## src/rtl/mips_multicycle_ctrl.sv

```systemverilog
// -----------------------------------------------------------------------------
// mips_multicycle_ctrl
//
// Multi-cycle control FSM for the MIPS-I core on the Avalon bus. Each
// instruction walks FETCH -> DECODE -> EXEC -> (MEM) -> (WB), stalling on
// waitrequest in FETCH and MEM. MULT/DIV variants spend MULDIV_CYCLES cycles
// in MULDIV before committing HI/LO. Undecodable instructions and JR/JALR to
// address zero end in the absorbing HALT state.
//
// Ports:
//   clk, reset           clock, synchronous active-high reset
//   op, funct, rt        instruction register fields (sampled in DECODE)
//   waitrequest          Avalon stall
//   jump_target_zero     JR/JALR target is 0x00000000 (halt request)
//   active               low once in HALT
//   invalid_instr        sticky undecodable-instruction flag
//   mem_read, mem_write  Avalon strobes; iord selects PC(0) / ALU result(1)
//   ir_write, pc_write   IR load and PC+4 on fetch accept
//   branch_eval, jump    one-cycle branch / jump capture
//   regwrite, regdst     register write enable, dest (00 rt, 01 rd, 10 $31)
//   alusrc, aluop        ALU operand B select and operation class
//   memtoreg, link       writeback source: load unit / return address
//   loadcontrol          load unit mode (101 = LW when idle)
//   muldiv_start         one-cycle start of the multiply/divide unit
//   hilo_write           one-cycle HI/LO commit
//   state                current state code (debug)
// -----------------------------------------------------------------------------
module mips_multicycle_ctrl #(
  parameter int MULDIV_CYCLES = 32,
  parameter int STATE_W       = 4
) (
  input  logic               clk,
  input  logic               reset,
  input  logic [5:0]         op,
  input  logic [5:0]         funct,
  input  logic [4:0]         rt,
  input  logic               waitrequest,
  input  logic               jump_target_zero,
  output logic               active,
  output logic               invalid_instr,
  output logic               mem_read,
  output logic               mem_write,
  output logic               iord,
  output logic               ir_write,
  output logic               pc_write,
  output logic               branch_eval,
  output logic               jump,
  output logic               regwrite,
  output logic [1:0]         regdst,
  output logic               alusrc,
  output logic               memtoreg,
  output logic               link,
  output logic [1:0]         aluop,
  output logic [2:0]         loadcontrol,
  output logic               muldiv_start,
  output logic               hilo_write,
  output logic [STATE_W-1:0] state
);

  typedef enum logic [2:0] {
    S_FETCH  = 3'd0,
    S_DECODE = 3'd1,
    S_EXEC   = 3'd2,
    S_MEM    = 3'd3,
    S_WB     = 3'd4,
    S_MULDIV = 3'd5,
    S_HALT   = 3'd6
  } state_t;

  typedef enum logic [3:0] {
    C_INVALID, C_ALUR, C_ALUI, C_LUI, C_LOAD, C_STORE, C_BRANCH, C_BRLINK,
    C_J, C_JAL, C_JR, C_JALR, C_HILO, C_MULDIV
  } iclass_t;

  // Counter holds remaining MULDIV cycles minus one; 6 bits covers 1..64.
  localparam int               CNT_W    = 6;
  localparam logic [CNT_W-1:0] CNT_LOAD = CNT_W'(MULDIV_CYCLES - 1);
  localparam logic [2:0]       LC_LW    = 3'b101;

  state_t           state_reg, state_next;
  iclass_t          cls_reg, cls_next, dec_cls;
  logic [2:0]       lc_reg, lc_next, dec_lc;
  logic [CNT_W-1:0] cnt_reg, cnt_next;
  logic             active_reg, active_next;
  logic             invalid_reg, invalid_next;

  // Instruction class decode from the raw IR fields.
  always_comb begin
    dec_cls = C_INVALID;
    dec_lc  = LC_LW;
    case (op)
      6'h00: begin
        case (funct)
          6'h00, 6'h02, 6'h03, 6'h04, 6'h06, 6'h07, 6'h10, 6'h12,
          6'h20, 6'h21, 6'h22, 6'h23, 6'h24, 6'h25, 6'h26, 6'h27,
          6'h2a, 6'h2b:                 dec_cls = C_ALUR;
          6'h08:                        dec_cls = C_JR;
          6'h09:                        dec_cls = C_JALR;
          6'h11, 6'h13:                 dec_cls = C_HILO;
          6'h18, 6'h19, 6'h1a, 6'h1b:   dec_cls = C_MULDIV;
          default:                      dec_cls = C_INVALID;
        endcase
      end
      6'h01: begin
        case (rt)
          5'h00, 5'h01: dec_cls = C_BRANCH;
          5'h10, 5'h11: dec_cls = C_BRLINK;
          default:      dec_cls = C_INVALID;
        endcase
      end
      6'h02:                                   dec_cls = C_J;
      6'h03:                                   dec_cls = C_JAL;
      6'h04, 6'h05, 6'h06, 6'h07:              dec_cls = C_BRANCH;
      6'h08, 6'h09, 6'h0a, 6'h0b, 6'h0c, 6'h0d, 6'h0e: dec_cls = C_ALUI;
      6'h0f: begin dec_cls = C_LUI;  dec_lc = 3'b100; end
      6'h20: begin dec_cls = C_LOAD; dec_lc = 3'b000; end
      6'h21: begin dec_cls = C_LOAD; dec_lc = 3'b010; end
      6'h22: begin dec_cls = C_LOAD; dec_lc = 3'b110; end
      6'h23: begin dec_cls = C_LOAD; dec_lc = 3'b101; end
      6'h24: begin dec_cls = C_LOAD; dec_lc = 3'b001; end
      6'h25: begin dec_cls = C_LOAD; dec_lc = 3'b011; end
      6'h26: begin dec_cls = C_LOAD; dec_lc = 3'b111; end
      6'h28, 6'h29, 6'h2a, 6'h2b, 6'h2e:      dec_cls = C_STORE;
      default:                                 dec_cls = C_INVALID;
    endcase
  end

  always_ff @(posedge clk) begin
    if (reset) begin
      state_reg   <= S_FETCH;
      cls_reg     <= C_INVALID;
      lc_reg      <= LC_LW;
      cnt_reg     <= '0;
      active_reg  <= 1'b1;
      invalid_reg <= 1'b0;
    end else begin
      state_reg   <= state_next;
      cls_reg     <= cls_next;
      lc_reg      <= lc_next;
      cnt_reg     <= cnt_next;
      active_reg  <= active_next;
      invalid_reg <= invalid_next;
    end
  end

  always_comb begin
    state_next   = state_reg;
    cls_next     = cls_reg;
    lc_next      = lc_reg;
    cnt_next     = cnt_reg;
    active_next  = active_reg;
    invalid_next = invalid_reg;
    mem_read     = 1'b0;
    mem_write    = 1'b0;
    iord         = 1'b0;
    ir_write     = 1'b0;
    pc_write     = 1'b0;
    branch_eval  = 1'b0;
    jump         = 1'b0;
    regwrite     = 1'b0;
    regdst       = 2'b00;
    alusrc       = 1'b0;
    memtoreg     = 1'b0;
    link         = 1'b0;
    aluop        = 2'b00;
    loadcontrol  = LC_LW;
    muldiv_start = 1'b0;
    hilo_write   = 1'b0;

    case (state_reg)
      S_FETCH: begin
        mem_read = 1'b1;
        if (!waitrequest) begin
          ir_write   = 1'b1;
          pc_write   = 1'b1;
          state_next = S_DECODE;
        end
      end
      S_DECODE: begin
        cls_next = dec_cls;
        lc_next  = dec_lc;
        if (dec_cls == C_INVALID) begin
          state_next   = S_HALT;
          invalid_next = 1'b1;
          active_next  = 1'b0;
        end else begin
          state_next = S_EXEC;
        end
      end
      S_EXEC: begin
        state_next = S_FETCH;
        case (cls_reg)
          C_ALUR: begin aluop = 2'b10; state_next = S_WB; end
          C_ALUI: begin aluop = 2'b10; alusrc = 1'b1; state_next = S_WB; end
          C_LUI: begin
            aluop = 2'b10; alusrc = 1'b1; loadcontrol = lc_reg; state_next = S_WB;
          end
          C_LOAD:  begin alusrc = 1'b1; loadcontrol = lc_reg; state_next = S_MEM; end
          C_STORE: begin alusrc = 1'b1; state_next = S_MEM; end
          C_BRANCH: begin branch_eval = 1'b1; aluop = 2'b01; end
          C_BRLINK: begin
            branch_eval = 1'b1; aluop = 2'b01;
            regwrite = 1'b1; regdst = 2'b10; link = 1'b1;
          end
          C_J:   jump = 1'b1;
          C_JAL: begin jump = 1'b1; regwrite = 1'b1; regdst = 2'b10; link = 1'b1; end
          C_JR, C_JALR: begin
            jump = 1'b1;
            if (cls_reg == C_JALR) begin
              regwrite = 1'b1; regdst = 2'b01; link = 1'b1;
            end
            // A jump to address zero is the program's exit; the delay slot
            // is never fetched.
            if (jump_target_zero) begin
              state_next  = S_HALT;
              active_next = 1'b0;
            end
          end
          C_HILO: hilo_write = 1'b1;
          C_MULDIV: begin
            muldiv_start = 1'b1;
            cnt_next     = CNT_LOAD;
            state_next   = S_MULDIV;
          end
          default: begin
            state_next   = S_HALT;
            invalid_next = 1'b1;
            active_next  = 1'b0;
          end
        endcase
      end
      S_MEM: begin
        iord = 1'b1;
        if (cls_reg == C_LOAD) begin
          mem_read    = 1'b1;
          loadcontrol = lc_reg;
        end else begin
          mem_write = 1'b1;
        end
        if (!waitrequest) state_next = (cls_reg == C_LOAD) ? S_WB : S_FETCH;
      end
      S_WB: begin
        regwrite   = 1'b1;
        state_next = S_FETCH;
        if (cls_reg == C_ALUR) regdst = 2'b01;
        if (cls_reg == C_LOAD || cls_reg == C_LUI) begin
          memtoreg    = 1'b1;
          loadcontrol = lc_reg;
        end
      end
      S_MULDIV: begin
        if (cnt_reg == '0) begin
          hilo_write = 1'b1;
          state_next = S_FETCH;
        end else begin
          cnt_next = cnt_reg - 1'b1;
        end
      end
      S_HALT: begin
      end
      default: begin
        state_next   = S_HALT;
        invalid_next = 1'b1;
        active_next  = 1'b0;
      end
    endcase

    // Strobes are suppressed in the reset cycle so an instruction aborted by
    // reset never commits a register or HI/LO write.
    if (reset) begin
      mem_read     = 1'b0;
      mem_write    = 1'b0;
      iord         = 1'b0;
      ir_write     = 1'b0;
      pc_write     = 1'b0;
      branch_eval  = 1'b0;
      jump         = 1'b0;
      regwrite     = 1'b0;
      regdst       = 2'b00;
      alusrc       = 1'b0;
      memtoreg     = 1'b0;
      link         = 1'b0;
      aluop        = 2'b00;
      loadcontrol  = LC_LW;
      muldiv_start = 1'b0;
      hilo_write   = 1'b0;
    end
  end

  assign active        = active_reg;
  assign invalid_instr = invalid_reg;
  assign state         = STATE_W'(state_reg);

endmodule
```

## config.mk

```make
export PLATFORM = asap7
export DESIGN_NAME = mips_multicycle_ctrl
export DESIGN_NICKNAME = d
export VERILOG_FILES = /design/src/rtl/mips_multicycle_ctrl.sv
export SDC_FILE = /design/constraint.sdc
export NUM_CORES = 1
export LEC_CHECK = 0
export BUFFER_PORTS_ARGS = -buffer_cell BUFx2_ASAP7_75t_R
export CAP_MARGIN = 0
export CORE_MARGIN = 1
export CORE_UTILIZATION = 35
export CORNER = BC
export DETAILED_ROUTE_END_ITERATION = 6
export GPL_TIMING_DRIVEN = 0
export HOLD_SLACK_MARGIN = 2.0
export PLACE_DENSITY = 0.63
export SYNTH_ARGS = -nofsm -noshare
export SYNTH_HDL_FRONTEND = slang
export SYNTH_SLANG_ARGS = --single-unit
```

## constraint.sdc

```tcl
# times in ps, capacitances in fF
create_clock -name clk -period 360 [get_ports clk]
set_clock_uncertainty 15 [all_clocks]
set_input_delay 36 -clock clk [delete_from_list [all_inputs] [get_ports clk]]
set_output_delay 36 -clock clk [all_outputs]
set_load 2 [all_outputs]
```

After elaboration in Yosys (flattened, before gate mapping):

Memories as Yosys holds them, arrays and structs flattened.
Index checks and enable logic that the tools add are counted.

* shifts and indexed selects: 0
* multiplexer cells: 70
* $mul: 0
* add/subtract/negate cells: 1
* $lt $le $gt $ge: 0
* reductions and logical operators: 29
* bitwise operators: 2
* divide/modulo/power cells: 0
* equality and inequality tests: 58

Operators by type and width (count)
* $eq A6 B6 Y1 const B: 12
* $eq A6 B4 Y1 const B: 8
* $pmux W3 S7: 2
* $mux W1: 38
* $pmux W4 S9: 1
* $mux W3: 10
* $eq A4 B4 Y1 const B: 6
* $eq A6 B3 Y1 const B: 4
* $eq A4 B3 Y1 const B: 4
* $pmux W3 S5: 1
* $reduce_or A5 Y1: 3
* $ne A2 B2 Y1 const B: 7
* $reduce_or A2 Y1: 7
* $reduce_or A7 Y1: 2
* $reduce_or A13 Y1: 1
* $eq A6 B2 Y1 const B: 2
* $logic_not A6 Y1: 2
* $mux W6: 2
* $pmux W2 S2: 3
* $pmux W6 S2: 1
* $reduce_or A4 Y1: 3
* $reduce_or A11 Y1: 1
* $eq A5 B5 Y1 const B: 2
* $pmux W1 S2: 5
* 23 further kinds: 33

* output and inout bits: 26
* bits in writable memories: 0
* latch bits: 0
* ROM bits: 256
* flip-flop bits (word level): 18
* memories kept: 1

Memory list
* (name not given): depth 64, bits a word 4, rd ports 1, clocked after memory_dff 0, wr ports 0, RTL line 93 `case (funct)`

Logic depth before layout (Yosys ltp):

Gate-level depths: netlist of run 1.

* depth after elaboration: 7
* gate-level depth with buffers: 7

Least setup slack after synthesis of run 1:

OpenSTA, ideal clock, no wires.

* path kind: flip-flop to output port
* start point: register cls_reg[3]
* end point: output port loadcontrol[1]
* stages on the path, launching flop included: 8
* path slack: 129.4 ps
* path buffers: 1
* arrival: 179.6 ps
* cell sequence: DFFHQNx1 -> BUFx2 -> INVx1 -> OR3x1 -> OR3x1 -> AND3x1 -> OR4x1 -> INVx1

* longest elaborated chain between the ends: 5

Ends and longest elaborated chain
* start, declared: RTL line 81 `iclass_t cls_reg, cls_next, dec_cls;`
* start signal, assigned: RTL line 138 `cls_reg <= cls_next;`
* $eq A4 B3 Y1 / $eq A4 B2 Y1 (equally long branches): RTL line 192, 234, 246
* $reduce_or A2 Y1 (no line) / $logic_or A1 B1 Y1 (equally long branches)
* $mux W3, on equally long branches: RTL line 192, 246
* $pmux W3 S3 (*): RTL line 170 `case (state_reg)`
* $mux W3 (*): RTL line 270 `if (reset) begin`
* end, declared: RTL line 54 `output logic [2:0] loadcontrol,`

Every way passes the cells marked *; elsewhere a longest branch is shown, timed or not.

Worst setup path after layout of run 1:

Ends and elaborated chain as after synthesis.

==> results of run 1 <==
-- final timing paths --
kind / cells after the start / to / startpoint
setup / recovery: 8 / loadcontrol[1] / cls_reg[3]
hold / removal: 3 / cnt_reg[5] / reset
setup reg to reg: 6 / cnt_reg[2] / cls_reg[0]
hold reg to reg: 2 / cnt_reg[5] / cnt_reg[5]
-- layout make-up --
class                      instances  area (µm²)  share of cell area (%)
multi-input combinational        178        18.3                    57.9
sequential                        18        5.25                    16.6
timing repair buffer              39        2.84                    8.99
tap                               64        1.87                    5.90
buffer                            21        1.75                    5.53
inverter                          30        1.34                    4.24
clock buffer                       3       0.219                   0.692
tie                                1      0.0437                   0.138
-- logic make-up after synthesis --
| family | after synthesis | synth area share [%] |
|---|---|---|
| buf+inv | 51 | 11.6 |
| flops | 18 | 19.7 |
| compound gates | 71 | 30.4 |
| xor+xnor | 2 | 1.20 |
| other cells | 1 | 0.164 |
| simple gates | 105 | 37.0 |
-- layer usage --
metal  part of all wire (%)  global-route usage, %
M5                      3.7                   1.94
M4                      9.2                   1.94
M7                        0                      0
M3                       50                   13.0
M6                        0                      0
M2                       37                   14.0
-- power by group through the flow --
stage	clock network [W]	registers [W]	logic (W)
floorplan	0	0.000120	0.000286
global placement	0	0.000121	0.000335
detailed placement	0	0.000121	0.000336
CTS	0.0000362	0.000118	0.000337
global route	0.0000384	0.000119	0.000352
finish	0.0000355	0.000117	0.000337
-- critical path: cells and delay by family, from the launching register on --
kind / cells / cell delay, ps
flops: 1 / 38
simple gates: 4 / 103
buf+inv: 4 / 66
-- cell usage in the layout, fill, tap and decap left out, drive strengths merged --
master	count
OA31	1
OR5	3
AND3	31
INV	30
AND5	1
BUF	63
OR2	5
AOI211	3
NOR2	6
OA33	3
OR4	8
XOR2	1
AO21	18
AO22	1
AOI221	1
AOI22	1
TIELO	1
OA21	14
DFFHQN	18
NOR3	2
OA211	10
OR3	21
AO221	2
AND4	5
AOI21	11
AND2	11
XNOR2	1
NAND2	12
OAI21	6
-- per-stage QoR --
| step | utilization [%] | hold WS [ps] |
|---|---|---|
| after floorplan | - | 24.4 |
| after global placement | 41.8 | 26.3 |
| after detailed placement | 41.8 | 25.6 |
| after CTS | 42.1 | 5.69 |
| after global routing | 42.1 | 6.67 |
| final | 42.1 | 5.78 |
==> results_dict.tcl, run 1 <==
set metrics [dict create \
    clkSlewWorstSetupHoldPaths_ps 23 \
    async_reset_ff_share_pct 0 \
    synth-warning-count 1 \
    worst-setup-path-type "reg -> out" \
    maxCapViolCount 0 \
    combPwrFrac_pct 68.8 \
    gp_congestion 0.522 \
    synth_most_common_cell "AND3x1" \
    tightest_slew_ps 39.6 \
    nets 313 \
    fin_cells 354 \
    synth_largest_area_cell "DFFHQNx1" \
    yosysTopAreaCellShare_pct 19.7 \
    initial_utilization_pct 35.5 \
    via_per_inst 6.75 \
    cp_max_fo 9 \
    cpMaxStageDelayCell "DFFHQNx1" \
    ys_top_cells_by_area "DFFHQNx1 20%, AND3x1 9.8%, OR3x1 6.2%, AO21x1 5.9%, OA21x2 5.4%" \
    syn_nets 269 \
    crit_required_ps 309 \
    status "complete, no violations" \
    synth_common_cells "30 x AND3x1, 28 x INVx1, 19 x OR3x1" \
    cpPeakStageDelay_ps 38 \
    cp_cell_sequence "BUFx2 -> INVx1 -> OR3x1 -> OR3x1 -> AND3x1 -> OR4x1 -> INVx1 -> BUFx2" \
    io_buffer_count 39 \
    nFillCells 408 \
    drtPass1Iterations 4 \
    initialDrtViolationCount 53 \
    die_area_um2 115 \
    drtAntennaViolNets 0 \
    io_pins 47 \
    cts_setup_buffers 0 \
    numClockSinks 18 \
    leakage_nw 20.5 \
    drive_gt1_share_pct 40.7 \
    switching_power_w 0.000217 \
    drcViolationCount 0 \
    cts_buffers 3 \
    finalCritPeriodShare_pct 81.5 \
    maxSlewHeadroom_pct 87.6 \
    peakVddDrop_mv 3.82 \
    power.total_w 0.000490 \
    post_cts_resize_count 0 \
    root_buffer "BUFx2" \
    synth_seq_cells 18 \
    grt_pass1_vias 2174 \
    syn_inst 248 \
    yosysSeqAreaShare_pct 19.7 \
    largest_reg_flops 6 \
    seqPwrFrac_pct 24.0 \
    syn2layout_area_growth_pct 18.5 \
    setup-violations-final 0 \
    drt-total-wl_um 589 \
    clk_latency_ps 34 \
    place_ws_ps 107 \
    hold_viol 0 \
    antenna-diode-count 0 \
    route.detailed.wl_per_inst_um 1.66 \
    synth.avg_cell_area_um2 0.108 \
    dr_wl_m3_um 294 \
    max_freq_mhz 3410 \
    grt_pass1_wl_um 967 \
    cts_tree "done" \
    place_inst 351 \
    wl_m2_um 218 \
    rsz0062_at_grt "no" \
    fin_crit_ps 293 \
    start_kind "register" \
    htreeDepth 1 \
    p_clk_share_pct 7.2 \
    intPower_w 0.000273 \
    timing.final.ws_setup_ps 66.6 \
    synth_ff_type "DFFHQNx1" \
    reg2reg_setup_slack_ps 145 \
    end_kind "primary output" \
    clock_path_buffers 2 \
    routed-wl-m4_um 54 \
    swShare_pct 44.2 \
    fin_area_um2 31.6 \
    grt_overflow 0 \
    grt_usage_pct 6.37 \
    synth_cell_type_count 39 \
    coreArea_um2 75.1 \
    fin_tns_setup_ps 0 \
    synth_area_um2 26.7 \
    hold_path.class "in -> reg" \
    dp_hpwl_um 462 \
    powerDensity_nw_per_um2 15500 \
    grt_max_degree 11 \
    placed_cell_area_um2 31.4 \
    die_w_um 10.7 \
    hold_buffers 0 \
    drv_slew 0 \
    die_h_um 10.7 \
    crit_arrival_ps 242 \
    core.rowCount 32 \
    vias 2390 \
]
No activity file was read; power rests on OpenSTA's default activity.
==> run 2, diff against run 1 <==
==> constraint.sdc (replaced) <==
# times in ps, capacitances in fF
create_clock -name clk -period 300 [get_ports clk]
set_clock_uncertainty 15 [all_clocks]
set_input_delay 30 -clock clk [delete_from_list [all_inputs] [get_ports clk]]
set_output_delay 30 -clock clk [all_outputs]
set_load 2 [all_outputs]
==> results_dict.tcl, run 2 (synthesized netlist as in run 1, its figures left out) <==
set metrics [dict create \
    io_pins 47 \
    leakage_nw 20.6 \
    vias 2398 \
    root_buffer "BUFx2" \
    largest_reg_flops 6 \
    end_kind "primary output" \
    timing.final.ws_setup_ps 12.4 \
    core.rowCount 32 \
    drcViolationCount 0 \
    hold_viol 0 \
    clock_path_buffers 2 \
    finalCritPeriodShare_pct 95.9 \
    fin_tns_setup_ps 0 \
    grt_overflow 0 \
    max_freq_mhz 3480 \
    rsz0062_at_grt "no" \
    numClockSinks 18 \
    via_per_inst 6.74 \
    hold_depth 3 \
    setup-violations-final 0 \
    drtAntennaViolNets 0 \
    wl_m2_um 220 \
    crit_arrival_ps 243 \
    htreeDepth 1 \
    fin_crit_ps 288 \
    clk_latency_ps 34 \
    grt_pass1_vias 2182 \
    initial_utilization_pct 35.5 \
    coreArea_um2 75.1 \
    layout_common_cells "60 x BUFx2, 30 x AND3x1, 28 x INVx1" \
    maxSlewHeadroom_pct 87.6 \
    drive_gt1_share_pct 41.1 \
    initialDrtViolationCount 65 \
    maxCapViolCount 0 \
    tightest_slew_ps 39.5 \
    routed.top_layer "M5" \
    hold_path.class "in -> reg" \
    die_w_um 10.7 \
    powerDensity_nw_per_um2 18500 \
    gp_congestion 0.522 \
    holdPathEnd "cls_reg[1]" \
    reg2reg_setup_slack_ps 85 \
    post_cts_resize_count 0 \
    io_buffer_count 39 \
    drv_slew 0 \
    peakVddDrop_mv 4.58 \
    nets 315 \
    clkSlewWorstSetupHoldPaths_ps 23 \
    start_kind "register" \
    die_area_um2 115 \
    ff2ff_path_depth 6 \
    hp-start "op[4]" \
    grt_max_degree 11 \
    place_ws_ps 53.0 \
    cp_max_fo 9 \
    routed-wl-m4_um 52 \
    die_h_um 10.7 \
    grt_pass1_wl_um 970 \
    r2r-end "cnt_reg[2]" \
    route.detailed.wl_per_inst_um 1.66 \
    drt-total-wl_um 590 \
    cts_tree "done" \
    cts_buffers 3 \
    syn2layout_area_growth_pct 19.0 \
    layout_commonest_cell "BUFx2" \
    crit_required_ps 255 \
    r2r-start "cls_reg[0]" \
    cp-startpoint "cls_reg[3]" \
    status "complete, no violations" \
    worst-setup-path-type "reg -> out" \
    dr_wl_m3_um 295 \
    finish.utilization_pct 42.3 \
    power.total_w 0.000589 \
    antenna-diode-count 0 \
    grt_usage_pct 6.39 \
    dp_hpwl_um 462 \
    drtPass1Iterations 4 \
]
-- run 2: changes by cell type in the layout (fill, tap and decap cells not counted), sizes merged --
cell / previous run / this run
BUF: 63 / 65
-- run 2: final cells by class --
| class | count | area (µm²) |
|---|---|---|
| Timing Repair Buffer | 41 | 2.99 |
| Fill cell | 409 | 43.3 |
| Clock buffer | 3 | 0.219 |
| Tap cell | 64 | 1.87 |
| Tie cell | 1 | 0.0437 |
| Multi-Input combinational cell | 178 | 18.3 |
| Inverter | 30 | 1.34 |
| Buffer | 21 | 1.75 |
| Sequential cell | 18 | 5.25 |
-- run 2: what timing repair did --
action                    in CTS  in global routing
hold endpoints to repair       2                  0
setup buffers                  0                  0
hold buffers                   2                  0
-- run 2: metrics by stage --
step,std cells,area [µm²],hold slack [ps]
3_5_place_dp,351,31.4,25.6
2_1_floorplan,248,26.7,19.0
5_1_grt,356,31.8,3.88
6_report,356,31.8,4.23
3_3_place_gp,351,31.4,26.3
4_1_cts,356,31.8,3.99
-- run 2: how the worst max path moves through the flow --
stage                                end  slack, ps  depth (start not counted)
after detailed placement  loadcontrol[1]         53                          8
after CTS                 loadcontrol[1]         13                          8
after global placement    loadcontrol[1]         52                          8
after global routing      loadcontrol[1]          4                          8
after floorplan           loadcontrol[1]         75                          7
final                     loadcontrol[1]         12                          8
-- run 2: metal layers --
layer,global-route usage (%),up-vias
M1,-,972
M2,14.1,1281
M3,13.1,120
M4,1.90,25
M5,1.94,0
M6,0,0
M7,0,-
-- run 2: worst max-delay path, cell delays in order (launching register included) --
cell and delay, ps:
DFFHQNx1 38, BUFx2 24, INVx1 22, OR3x1 31, OR3x1 30, AND3x1 17, OR4x1 25, INVx1 6
BUFx2 15
-- run 2: report_power, final --
| group | switching, W | total, W | internal, W |
|---|---|---|---|
| Clock | 0.0000289 | 0.0000426 | 0.0000137 |
| Combinational | 0.000217 | 0.000405 | 0.000189 |
| Sequential | 0.0000147 | 0.000141 | 0.000126 |
==> run 3, diff against run 2 <==
--- a/config.mk
+++ b/config.mk
@@ -8,12 +8,12 @@
 export BUFFER_PORTS_ARGS = -buffer_cell BUFx2_ASAP7_75t_R
 export CAP_MARGIN = 0
 export CORE_MARGIN = 1
-export CORE_UTILIZATION = 35
+export CORE_UTILIZATION = 55
 export CORNER = BC
 export DETAILED_ROUTE_END_ITERATION = 6
 export GPL_TIMING_DRIVEN = 0
 export HOLD_SLACK_MARGIN = 2.0
-export PLACE_DENSITY = 0.63
+export PLACE_DENSITY = 0.88
 export SYNTH_ARGS = -nofsm -noshare
 export SYNTH_HDL_FRONTEND = slang
 export SYNTH_SLANG_ARGS = --single-unit
==> results_dict.tcl, run 3 (synthesized netlist as in run 1, its figures left out) <==
set metrics [dict create \
    switching_power_w 0.000262 \
    p_clk_share_pct 8.8 \
    hold_viol 0 \
    numClockSinks 18 \
    swShare_pct 43.8 \
    root_buffer "BUFx2" \
    finalCritPeriodShare_pct 97.2 \
    htreeDepth 1 \
    peakVddDrop_mv 4.40 \
    drv_slew 0 \
    coreArea_um2 46.7 \
    intPower_w 0.000336 \
    crit_arrival_ps 246 \
    antenna-diode-count 0 \
    nets 315 \
    end_kind "primary output" \
    fin_crit_ps 291 \
    setup-violations-final 0 \
    grt_usage_pct 8.69 \
    syn2layout_area_growth_pct 17.9 \
    tightest_slew_ps 41.0 \
    nFillCells 273 \
    drtPass1Iterations 4 \
    combPwrFrac_pct 67.5 \
    crit_buf_inv 4 \
    maxCapViolCount 0 \
    clock_path_buffers 2 \
    place_ws_ps 51.8 \
    grt_pass1_wl_um 923 \
    powerDensity_nw_per_um2 19000 \
    timing.final.ws_setup_ps 8.54 \
    largest_reg_flops 6 \
    cts_tree "done" \
    die_area_um2 80.4 \
    core.rowCount 25 \
    drcViolationCount 0 \
    critPathTopFamily "simple AND/OR/NAND/NOR gates" \
    status "complete, no violations" \
    die_w_um 8.97 \
    grt_pass1_vias 2246 \
    power.total_w 0.000598 \
    route.detailed.wl_per_inst_um 1.63 \
    seqPwrFrac_pct 23.8 \
    whs_ps 3.92 \
    cpPeakStageDelay_ps 38 \
    fin_tns_setup_ps 0 \
    start_kind "register" \
    layout_commonest_cell "BUFx2" \
    layout_common_cells "60 x BUFx2, 30 x AND3x1, 28 x INVx1" \
    cts_buffers 3 \
    cpMaxStageDelayCell "DFFHQNx1" \
    hold_path.class "in -> reg" \
    drtAntennaViolNets 0 \
    maxSlewHeadroom_pct 87.2 \
    vias 2488 \
    worst-setup-path-type "reg -> out" \
    gp_congestion 0.532 \
    io_pins 47 \
    cp_cell_sequence "BUFx2 -> INVx1 -> OR3x1 -> OR3x1 -> AND3x1 -> OR4x1 -> INVx1 -> BUFx2" \
    clk_latency_ps 35 \
    initialDrtViolationCount 58 \
    grt_overflow 0 \
    drt-total-wl_um 560 \
    dp_hpwl_um 444 \
    crit_required_ps 255 \
    rsz0062_at_grt "no" \
    leakage_nw 20.7 \
    initial_utilization_pct 57.2 \
    cp_max_fo 9 \
    via_per_inst 7.25 \
    die_h_um 8.97 \
    max_freq_mhz 3430 \
    drive_gt1_share_pct 41.3 \
    io_buffer_count 39 \
    clkSlewWorstSetupHoldPaths_ps 25 \
    post_cts_resize_count 0 \
    grt_max_degree 11 \
]
[run 3: cell types whose count changed in the layout (fill, tap and decap cells not counted)]
cell,change
BUFx4f,+1
[run 3: path summary, 6_finish.rpt]
path | slack, ps | start | depth (start not counted) | end
setup / recovery | 9 | cls_reg[3] | 8 | loadcontrol[1]
hold / removal | 4 | op[4] | 3 | cls_reg[1]
hold reg to reg | 27 | cnt_reg[5] | 2 | cnt_reg[5]
setup reg to reg | 85 | cls_reg[0] | 6 | cnt_reg[2]
[run 3: what timing repair did]
item,CTS,global route
endpoints found under the hold margin,2,0
setup buffers,0,0
hold buffers,2,0
[run 3: worst reg2reg max path: stages, from the launching register on]
cell,delay (ps)
DFFHQNx1,54
INVx1,23
AND3x1,32
AO22x1,33
AND4x1,27
OAI21x1,7
OA211x2,27
[run 3: cell type report]
class	instances	area, µm²	share of cell area, %
Sequential cell	18	5.25	16.7
Multi-Input combinational cell	178	18.3	58.2
Timing Repair Buffer	41	2.99	9.50
Buffer	21	1.75	5.56
Tie cell	1	0.0437	0.139
Tap cell	50	1.46	4.63
Inverter	30	1.34	4.26
Clock buffer	4	0.335	1.07
[run 3: metrics by stage]
stage,cells,utilization (%),instance area [µm²]
2_1_floorplan,248,-,26.7
3_3_place_gp,337,66.4,31.0
3_5_place_dp,337,66.4,31.0
4_1_cts,343,67.5,31.5
5_1_grt,343,67.5,31.5
6_report,343,67.5,31.5
[run 3: routing by layer]
metal  wire, µm  GRT usage, %
M4           72          2.52
M3          256          16.8
M7            0             0
M5           27          2.31
M2          204          20.5
M6            0             0
[run 3: power by group through the flow]
stage | combinational [W] | sequential, W | clock [W]
final | 0.000404 | 0.000142 | 0.0000524
after floorplan | 0.000343 | 0.000144 | 0
after detailed placement | 0.000400 | 0.000146 | 0
after global routing | 0.000420 | 0.000143 | 0.0000550
after global placement | 0.000396 | 0.000145 | 0
after CTS | 0.000402 | 0.000142 | 0.0000525
